### config.mk
export PLATFORM = ihp-sg13g2
export DESIGN_NAME = wrr_burst_arbiter_flat
export DESIGN_NICKNAME = d
export VERILOG_FILES = /design/src/rtl/wrr_burst_arbiter_pkg.sv /design/src/rtl/wrr_burst_arbiter_if.sv /design/src/rtl/wrr_burst_arbiter_rr_pick.sv /design/src/rtl/wrr_burst_arbiter.sv /design/src/flat_wrapper.sv
export SDC_FILE = /design/constraint.sdc
export NUM_CORES = 1
export LEC_CHECK = 0
export BUFFER_PORTS_ARGS = -buffer_cell sg13g2_buf_1
export CAP_MARGIN = 20
export CORE_UTILIZATION = 58
export CTS_CLUSTER_SIZE = 7
export DETAILED_ROUTE_END_ITERATION = 10
export PLACE_DENSITY_LB_ADDON = 0.12
export SYNTH_ARGS = -nofsm -noshare
export SYNTH_HDL_FRONTEND = slang
export SYNTH_HIERARCHICAL = 1
export SYNTH_SLANG_ARGS = --single-unit
### constraint.sdc
create_clock -name clk -period 3.3 [get_ports clk]
set_clock_uncertainty 0.2 [all_clocks]
set_input_delay 0.495 -clock clk [delete_from_list [all_inputs] [get_ports clk]]
set_output_delay 0.495 -clock clk [all_outputs]
set_load 0.01 [all_outputs]
### src/rtl/wrr_burst_arbiter_pkg.sv
// Shared types and bit-manipulation helpers for the weighted round-robin burst arbiter.
// Helpers work on a fixed MAX_REQ-wide vector; callers zero-extend in and truncate out.
package wrr_pkg;

  localparam int MAX_REQ = 32;

  typedef logic [MAX_REQ-1:0] req_vec_t;

  typedef enum logic {
    IDLE  = 1'b0,
    BURST = 1'b1
  } state_t;

  // All bits strictly above the set bit of a one-hot vector; the top bit yields zero (wrap).
  function automatic req_vec_t therm_above(input req_vec_t onehot);
    return ~((onehot << 1) - req_vec_t'(1));
  endfunction

  function automatic req_vec_t lowest_set(input req_vec_t v);
    return v & (~v + req_vec_t'(1));
  endfunction

endpackage

### src/rtl/wrr_burst_arbiter_if.sv
// Requester/sink handshake bundle for wrr_burst_arbiter.
// The slave modport is the arbiter side; the master modport drives requests and sink ready.
interface wrr_burst_arbiter_if #(
  parameter int N_REQ    = 8,
  parameter int WEIGHT_W = 4
);
  logic [N_REQ-1:0]          req_i;
  logic [N_REQ*WEIGHT_W-1:0] weight_i;
  logic [N_REQ-1:0]          gnt_o;
  logic                      gnt_valid_o;
  logic                      gnt_rdy_i;
  logic                      last_o;
  logic                      busy_o;

  modport master (
    output req_i, weight_i, gnt_rdy_i,
    input  gnt_o, gnt_valid_o, last_o, busy_o
  );

  modport slave (
    input  req_i, weight_i, gnt_rdy_i,
    output gnt_o, gnt_valid_o, last_o, busy_o
  );
endinterface

### src/rtl/wrr_burst_arbiter_rr_pick.sv
// Combinational round-robin winner select: lowest requester above the priority
// pointer if any, otherwise the lowest requester overall.
module rr_pick
  import wrr_pkg::*;
#(
  parameter int N_REQ = 8
) (
  input  logic [N_REQ-1:0] req,
  input  logic [N_REQ-1:0] hptr,
  output logic [N_REQ-1:0] winner
);

  logic [N_REQ-1:0] masked;

  assign masked = req & hptr;
  assign winner = (|masked) ? N_REQ'(lowest_set(req_vec_t'(masked)))
                            : N_REQ'(lowest_set(req_vec_t'(req)));

endmodule

### src/rtl/wrr_burst_arbiter.sv
// Weighted round-robin arbiter: the winner owns the sink for up to its weight in
// beats, then the grant rotates past it after one idle cycle.
module wrr_burst_arbiter
  import wrr_pkg::*;
#(
  parameter int N_REQ    = 8,
  parameter int WEIGHT_W = 4
) (
  input  logic                clk,
  input  logic                reset,
  wrr_burst_arbiter_if.slave  bus
);

  state_t              state_q, state_d;
  logic [N_REQ-1:0]    owner_q, owner_d;
  logic [N_REQ-1:0]    hptr_q, hptr_d;
  logic [N_REQ-1:0]    winner;
  logic [WEIGHT_W-1:0] credit_q, credit_d;
  logic [WEIGHT_W-1:0] win_weight;
  logic                owner_req;
  logic                beat_ok;

  rr_pick #(.N_REQ(N_REQ)) u_pick (
    .req    (bus.req_i),
    .hptr   (hptr_q),
    .winner (winner)
  );

  always_comb begin
    win_weight = '0;
    for (int i = 0; i < N_REQ; i++) begin
      if (winner[i]) win_weight = bus.weight_i[i*WEIGHT_W +: WEIGHT_W];
    end
  end

  assign owner_req = |(bus.req_i & owner_q);
  assign beat_ok   = owner_req & bus.gnt_rdy_i;

  always_comb begin
    state_d  = state_q;
    owner_d  = owner_q;
    credit_d = credit_q;
    hptr_d   = hptr_q;
    case (state_q)
      IDLE: begin
        if (|bus.req_i) begin
          state_d  = BURST;
          owner_d  = winner;
          credit_d = (win_weight == '0) ? WEIGHT_W'(1) : win_weight;
        end
      end
      BURST: begin
        // A dropped request releases without consuming a beat.
        if (!owner_req || (beat_ok && credit_q == WEIGHT_W'(1))) begin
          state_d  = IDLE;
          owner_d  = '0;
          credit_d = '0;
          hptr_d   = N_REQ'(therm_above(req_vec_t'(owner_q)));
        end else if (beat_ok) begin
          credit_d = credit_q - WEIGHT_W'(1);
        end
      end
      default: state_d = IDLE;
    endcase
  end

  always_ff @(posedge clk) begin
    if (reset) begin
      state_q  <= IDLE;
      owner_q  <= '0;
      credit_q <= '0;
      hptr_q   <= '0;
    end else begin
      state_q  <= state_d;
      owner_q  <= owner_d;
      credit_q <= credit_d;
      hptr_q   <= hptr_d;
    end
  end

  assign bus.gnt_o       = owner_q;
  assign bus.busy_o      = (state_q == BURST);
  assign bus.gnt_valid_o = (state_q == BURST) & owner_req;
  assign bus.last_o      = bus.gnt_valid_o & (credit_q == WEIGHT_W'(1));

endmodule

### src/flat_wrapper.sv
// flat-port wrapper written by rule: the top's interface ports become plain ports
module wrr_burst_arbiter_flat import wrr_pkg::*;
#(
  parameter int N_REQ    = 8,
  parameter int WEIGHT_W = 4
)
  (clk, reset, bus_req_i, bus_weight_i, bus_gnt_rdy_i, bus_gnt_o, bus_gnt_valid_o, bus_last_o, bus_busy_o);
  wrr_burst_arbiter_if #(.N_REQ(N_REQ), .WEIGHT_W(WEIGHT_W)) bus_i ();
  input  logic clk;
  input  logic reset;
  input wire logic [$bits(bus_i.req_i)-1:0] bus_req_i;
  input wire logic [$bits(bus_i.weight_i)-1:0] bus_weight_i;
  input wire logic [$bits(bus_i.gnt_rdy_i)-1:0] bus_gnt_rdy_i;
  output wire logic [$bits(bus_i.gnt_o)-1:0] bus_gnt_o;
  output wire logic [$bits(bus_i.gnt_valid_o)-1:0] bus_gnt_valid_o;
  output wire logic [$bits(bus_i.last_o)-1:0] bus_last_o;
  output wire logic [$bits(bus_i.busy_o)-1:0] bus_busy_o;
  assign bus_i.req_i = bus_req_i;
  assign bus_i.weight_i = bus_weight_i;
  assign bus_i.gnt_rdy_i = bus_gnt_rdy_i;
  assign bus_gnt_o = bus_i.gnt_o;
  assign bus_gnt_valid_o = bus_i.gnt_valid_o;
  assign bus_last_o = bus_i.last_o;
  assign bus_busy_o = bus_i.busy_o;
  wrr_burst_arbiter #(.N_REQ(N_REQ), .WEIGHT_W(WEIGHT_W)) u_core (.clk(clk), .reset(reset), .bus(bus_i));
endmodule
* Word-level counts from Yosys, hierarchy flattened
Cells that the tools add are included. Widths: inputs -> output; s select.
Storage, ports and cells: output and inout bits 11, flip-flop bits (word level) 21
Cells by class: eq/ne operators 4, reductions and logical operators 10, add/subtract/negate cells 4, bitwise operators 11, multiplexer cells 20
Operators with widths (count):
- $mux 4 | 12
- $and 8x8->8 | 4
- $mux 8 | 3
- $not 8->8 | 3
- $reduce_or 8->1 | 3
- $add 8x1->8 const B | 2
- $pmux 8 s2 | 1
- $pmux 4 s2 | 1
- $sub 8x1->8 const B | 1
- $reduce_and 2->1 | 3
- $eq 4x1->1 const B | 1
- $logic_not 4->1 | 1
- $sub 4x1->4 const B | 1
- $and 1x1->1 | 3
- $ne 3x3->1 const B | 1
- $mux 1 | 2
- $ne 2x1->1 const B | 1
- $ne 2x2->1 const B | 1
- $pmux 1 s2 | 1
- $logic_and 1x1->1 | 1
- $logic_not 1->1 | 1
- $logic_or 1x1->1 | 1
- $not 1->1 | 1

* Longest topological paths before layout
word-level depth 17, gate-level depth with buffers 9, mapped depth without buffers 8

* Modules after synthesis
Netlist, hierarchy kept.
Modules (own cells, without submodules):
- wrr_burst_arbiter | times used 1, area each 2686.8 um^2, cells an instance 197
- rr_pick | times used 1, area each 366.4 um^2, cells an instance 42

* Least setup slack after synthesis
No wires, ideal clock.
path type input to register, start point in bus_req_i[2], end point reg u_core.credit_q[0], data arrival time 1.753 ns, data required time 2.961 ns, setup slack 1.208 ns, stages 8, setup time 0.139 ns, cell sequence nor4_1 -> nand4_1 -> a21oi_1 -> or3_1 -> a221oi_1 -> a221oi_1 -> nand4_1 -> a221oi_1
On the way: elaborated cells on any way between the ends 32, those cells by class add/sub: 2; eq/ne: 2; mux: 13; bitwise: 7; reduce/logical: 8
RTL lines:
- start: declaration | line flat_wrapper.sv:11 | input wire logic [$bits(bus_i.req_i)-1:0] bus_req_i;
- $and 8x8->8 | line wrr_burst_arbiter_rr_pick.sv:15 | assign masked = req & hptr;
- $not 8->8 | line wrr_burst_arbiter_pkg.sv:20 | return v & (~v + req_vec_t'(1));
- $add 8x1->8 | line wrr_burst_arbiter_pkg.sv:20
- $and 8x8->8 | line wrr_burst_arbiter_pkg.sv:20
- $mux 8 * | line wrr_burst_arbiter_rr_pick.sv:16 | assign winner = (|masked) ? N_REQ'(lowest_set(req_vec_t'(masked)))
- via u_core.winner[5] | line wrr_burst_arbiter.sv:17 | logic [N_REQ-1:0] winner;
- $mux 4 * (3 in series) | line wrr_burst_arbiter.sv:32 | if (winner[i]) win_weight = bus.weight_i[i*WEIGHT_W +: WEIGHT_W];
- $logic_not 4->1 | line wrr_burst_arbiter.sv:49 | credit_d = (win_weight == '0) ? WEIGHT_W'(1) : win_weight;
- $mux 4 * | line wrr_burst_arbiter.sv:49
- $mux 4 * | line wrr_burst_arbiter.sv:46 | if (|bus.req_i) begin
- $pmux 4 s2 * | line wrr_burst_arbiter.sv:44 | case (state_q)
- end signal: assignment | line wrr_burst_arbiter.sv:76 | credit_q <= credit_d;
- end: declaration | line wrr_burst_arbiter.sv:18 | logic [WEIGHT_W-1:0] credit_q, credit_d;
Mark *: on every way through the listed nets, which the timed path passes. The rest lies on a longest branch. The select of a mux whose other input is x is not followed. A chain may end at the register's enable or synchronous reset.

* Worst setup path after layout
start point in bus_req_i[1], end point reg u_core.credit_q[0]
On the way: elaborated cells on any way between the ends 32, those cells by class add/sub: 2; eq/ne: 2; mux: 13; bitwise: 7; reduce/logical: 8
RTL lines (line):
- $and 8x8->8 | wrr_burst_arbiter_rr_pick.sv:15
- $not 8->8 | wrr_burst_arbiter_pkg.sv:20
- $add 8x1->8 | wrr_burst_arbiter_pkg.sv:20
- $and 8x8->8 | wrr_burst_arbiter_pkg.sv:20
- $mux 8 * | wrr_burst_arbiter_rr_pick.sv:16
- via u_core.winner[3] | wrr_burst_arbiter.sv:17
- $mux 4 * (5 in series) | wrr_burst_arbiter.sv:32
- $logic_not 4->1 | wrr_burst_arbiter.sv:49
- $mux 4 * | wrr_burst_arbiter.sv:49
- $mux 4 * | wrr_burst_arbiter.sv:46
- $pmux 4 s2 * | wrr_burst_arbiter.sv:44
Marked as above.

==> flow_metrics.env <==
export IMPL_outcome="finished, final reports clean"
export IMPL_die_h_um=108
export IMPL_hold_end="u_core/hptr_q[3]"
export IMPL_holdCritStartpoint="u_core/hptr_q[3]"
export IMPL_grt_max_degree=9
export IMPL_cts_resized=0
export IMPL_syn2layout_area_growth_pct=18.5
export IMPL_clock_tree_buffer_depth=2
export IMPL_ff2ff_path_depth=8
export IMPL_seq_power_share=0.591
export IMPL_dieArea_sq_um=11600
export IMPL_firstDrtPassIters=4
export IMPL_antenna_found_initial=0
export IMPL_rsz0062_at_grt="false"
export IMPL_grt_pass1_vias=1950
export IMPL_io_buffers=53
export IMPL_yosys_register_bits=20
export IMPL_antenna_left=0
export IMPL_p_comb_frac=0.229
export IMPL_dp_hpwl_um=6100
export IMPL_cts_tree="done"
export IMPL_start_util=0.623
export IMPL_synth_cell_types=34
export IMPL_fmax_ghz=0.406
export IMPL_hold_path_class="reg -> reg"
export IMPL_setup_tns_ns=0
export IMPL_fin_hold_ws_ns=0.123
export IMPL_tightest_slew_ns=0.395
export IMPL_io_pins=54
export IMPL_p_sw_frac=0.243
export IMPL_min_path_cells=2
export IMPL_arrival_ns=2.31
export IMPL_yosysMostFrequentCell="nand2_1"
export IMPL_crit_chain="buf_1 -> a22oi_1 -> nand4_1 -> o21ai_1 -> or3_1 -> a221oi_1 -> a221oi_1 -> nand4_1 -> a221oi_1"
export IMPL_slew_violations=0
export IMPL_switchingPower_w=0.000150
export IMPL_yosysSeqAreaShare=0.321
export IMPL_powerDensity_nw_per_um2=170
export IMPL_cts_buffers=5
export IMPL_setup_worst_path_start="bus_req_i[1]"
export IMPL_synth_area_leaders="dfrbpq_1 32%, a21oi_1 8.6%, o21ai_1 7.7%"
export IMPL_num_fill_cells=271
export IMPL_criticalPathCategory="in -> reg"
export IMPL_rrSetupSlack_ns=1.07
export IMPL_netlist_top_cells_count="30 x nand2_1, 29 x a21oi_1, 26 x o21ai_1"
export IMPL_peakVddDrop_uv=1330
export IMPL_power_frac_clock=0.179
export IMPL_finalHoldViolations=0
export IMPL_antennaDiodeCount=0
export IMPL_r2r_start="u_core/hptr_q[1]"
export IMPL_grtUsageTotal=0.0936
export IMPL_drt_iter0_drc=121
export IMPL_syn_inst=239
export IMPL_drive_gt1_frac=0.0283
export IMPL_fin_nets=363
export IMPL_htreeDepth=2
export IMPL_p_int_w=0.000466
export IMPL_setup_viol_count_final=0
export IMPL_cts_sinks=20
export IMPL_taps=0
export IMPL_die_x_um=108
export IMPL_synth_top_area_frac=0.321
export IMPL_cts_setup_buffers=0
export IMPL_dr_total_vias=1928
export IMPL_coreArea_sq_um=4900
export IMPL_start_kind="input port"
export IMPL_slowest_stage="o21ai_1"
export IMPL_leakagePower_nw=89.5
export IMPL_clk_pin_slew_ns=0.04
export IMPL_fanout_violations=0
export IMPL_cap_violations=0
export IMPL_path_common_cell="a221oi_1"
export IMPL_setup_worst_path_end_class="register"
export IMPL_placementRows=18
export IMPL_timing_rr_end="u_core/credit_q[0]"
export IMPL_worstSkewPairLatency_ns=0.19
export IMPL_slowest_delay_ns=0.36
export IMPL_slew_limit_headroom=0.843
export IMPL_worst_endpoint_required_ns=3.15
export IMPL_vias_per_cell=6.06
export IMPL_grt_pass1_wl_um=11900
export IMPL_wire_per_inst_um=23.3
export IMPL_totalWireLength_um=7430
export IMPL_path_max_fanout=7
export IMPL_place_congestion=0.530
export IMPL_drc=0
export IMPL_cts_root_buffer="buf_4"
export IMPL_avgSynthCellArea_sq_um=12.8
export IMPL_period_share=0.746
export IMPL_ys_flop_type="dfrbpq_1"
export IMPL_hold_buffers=0
export IMPL_fin_crit_ns=2.46
export IMPL_yosys_warnings=5
export IMPL_grt_overflow_total=0
export IMPL_syn_area_sq_um=3050
export IMPL_yosysTopAreaCell="dfrbpq_1"
-- layout make-up --
type	count	area, sq um	share of cell area
flip-flops and latches	20	980	0.271
multi-input cells	184	1820	0.503
repair buffers	62	450	0.124
clock buffers	5	72.6	0.0201
tie cells	23	167	0.0461
inverters	24	131	0.0361
-- critical path: cells and delay by family --
family	cells	cell delay (ns)
buffers and inverters	1	0.11
AOI/OAI and AO/OA	5	1.04
and+or+nand+nor	3	0.67
-- placed cells by master (no fill, tap or decap), types with 2 or more instances in the layout --
cell type and n:
buf_1 62, nor2_1 5, or3_1 2, inv_1 24, a21oi_1 29, dfrbpq_1 20
a22oi_1 12, nand2b_1 6, a21o_1 5, tiehi 20, xor2_1 2, nand3b_1 5
a221oi_1 9, xnor2_1 2, nand4_1 7, nor3_1 6, buf_4 5, o21ai_1 26
tielo 3, or2_1 2, nor4_1 3, nand3_1 12, or4_1 3, nand2_1 30
and4_1 2, nor2b_1 10
-- power groups by stage --
stage | Combinational, W | Sequential [W] | Clock (W)
floorplan | 0.0000993 | 0.000365 | 0
global placement | 0.000135 | 0.000368 | 0
detailed placement | 0.000138 | 0.000368 | 0
CTS | 0.000139 | 0.000364 | 0.000111
global route | 0.000156 | 0.000366 | 0.000121
finish | 0.000141 | 0.000364 | 0.000110
-- through the flow --
| step | util | total power (W) | cells | instance area, sq um | setup WS [ns] |
|---|---|---|---|---|---|
| after detailed placement | 0.724 | 0.000505 | 313 | 3550 | 0.652 |
| after floorplan | - | 0.000464 | 260 | 3210 | 1.21 |
| final | 0.739 | 0.000616 | 318 | 3620 | 0.838 |
| after global placement | 0.724 | 0.000503 | 313 | 3550 | 0.694 |
| after CTS | 0.739 | 0.000613 | 318 | 3620 | 0.847 |
| after global routing | 0.739 | 0.000643 | 318 | 3620 | 0.656 |
-- flip-flops by register name, summed over array words and instances, names as in the netlist --
name,count
u_core/bus.busy_o,1
u_core/bus.gnt_o,8
u_core/credit_q,4
u_core/hptr_q,7
-- routing by layer --
metal / global-route usage / vias to the layer above / wire (um)
Metal1: - / 1012 / -
Metal2: 0.243 / 851 / 3940
Metal4: 0.00128 / 0 / 336
Metal3: 0.142 / 65 / 3150
Metal5: 0 / - / 0
-- worst max-delay path by stage --
| stage | slack (ns) | depth (start not counted) | to |
|---|---|---|---|
| detailed placement | 0.65 | 9 | u_core/credit_q[0] |
| global route | 0.66 | 9 | u_core/credit_q[0] |
| global placement | 0.69 | 9 | u_core/credit_q[0] |
| finish | 0.84 | 9 | u_core/credit_q[0] |
| floorplan | 1.21 | 8 | u_core/credit_q[0] |
| CTS | 0.85 | 9 | u_core/credit_q[0] |
-- logic make-up after synthesis --
| logic type | synth area share |
|---|---|
| flip-flops | 0.321 |
| AO/OA/AOI/OAI | 0.270 |
| multiplexers | 0.00594 |
| AND/OR/NAND/NOR | 0.301 |
| other | 0.00475 |
| XOR/XNOR | 0.0190 |
| buffers and inverters | 0.0784 |
No activity file was read; power rests on OpenSTA's default activity.
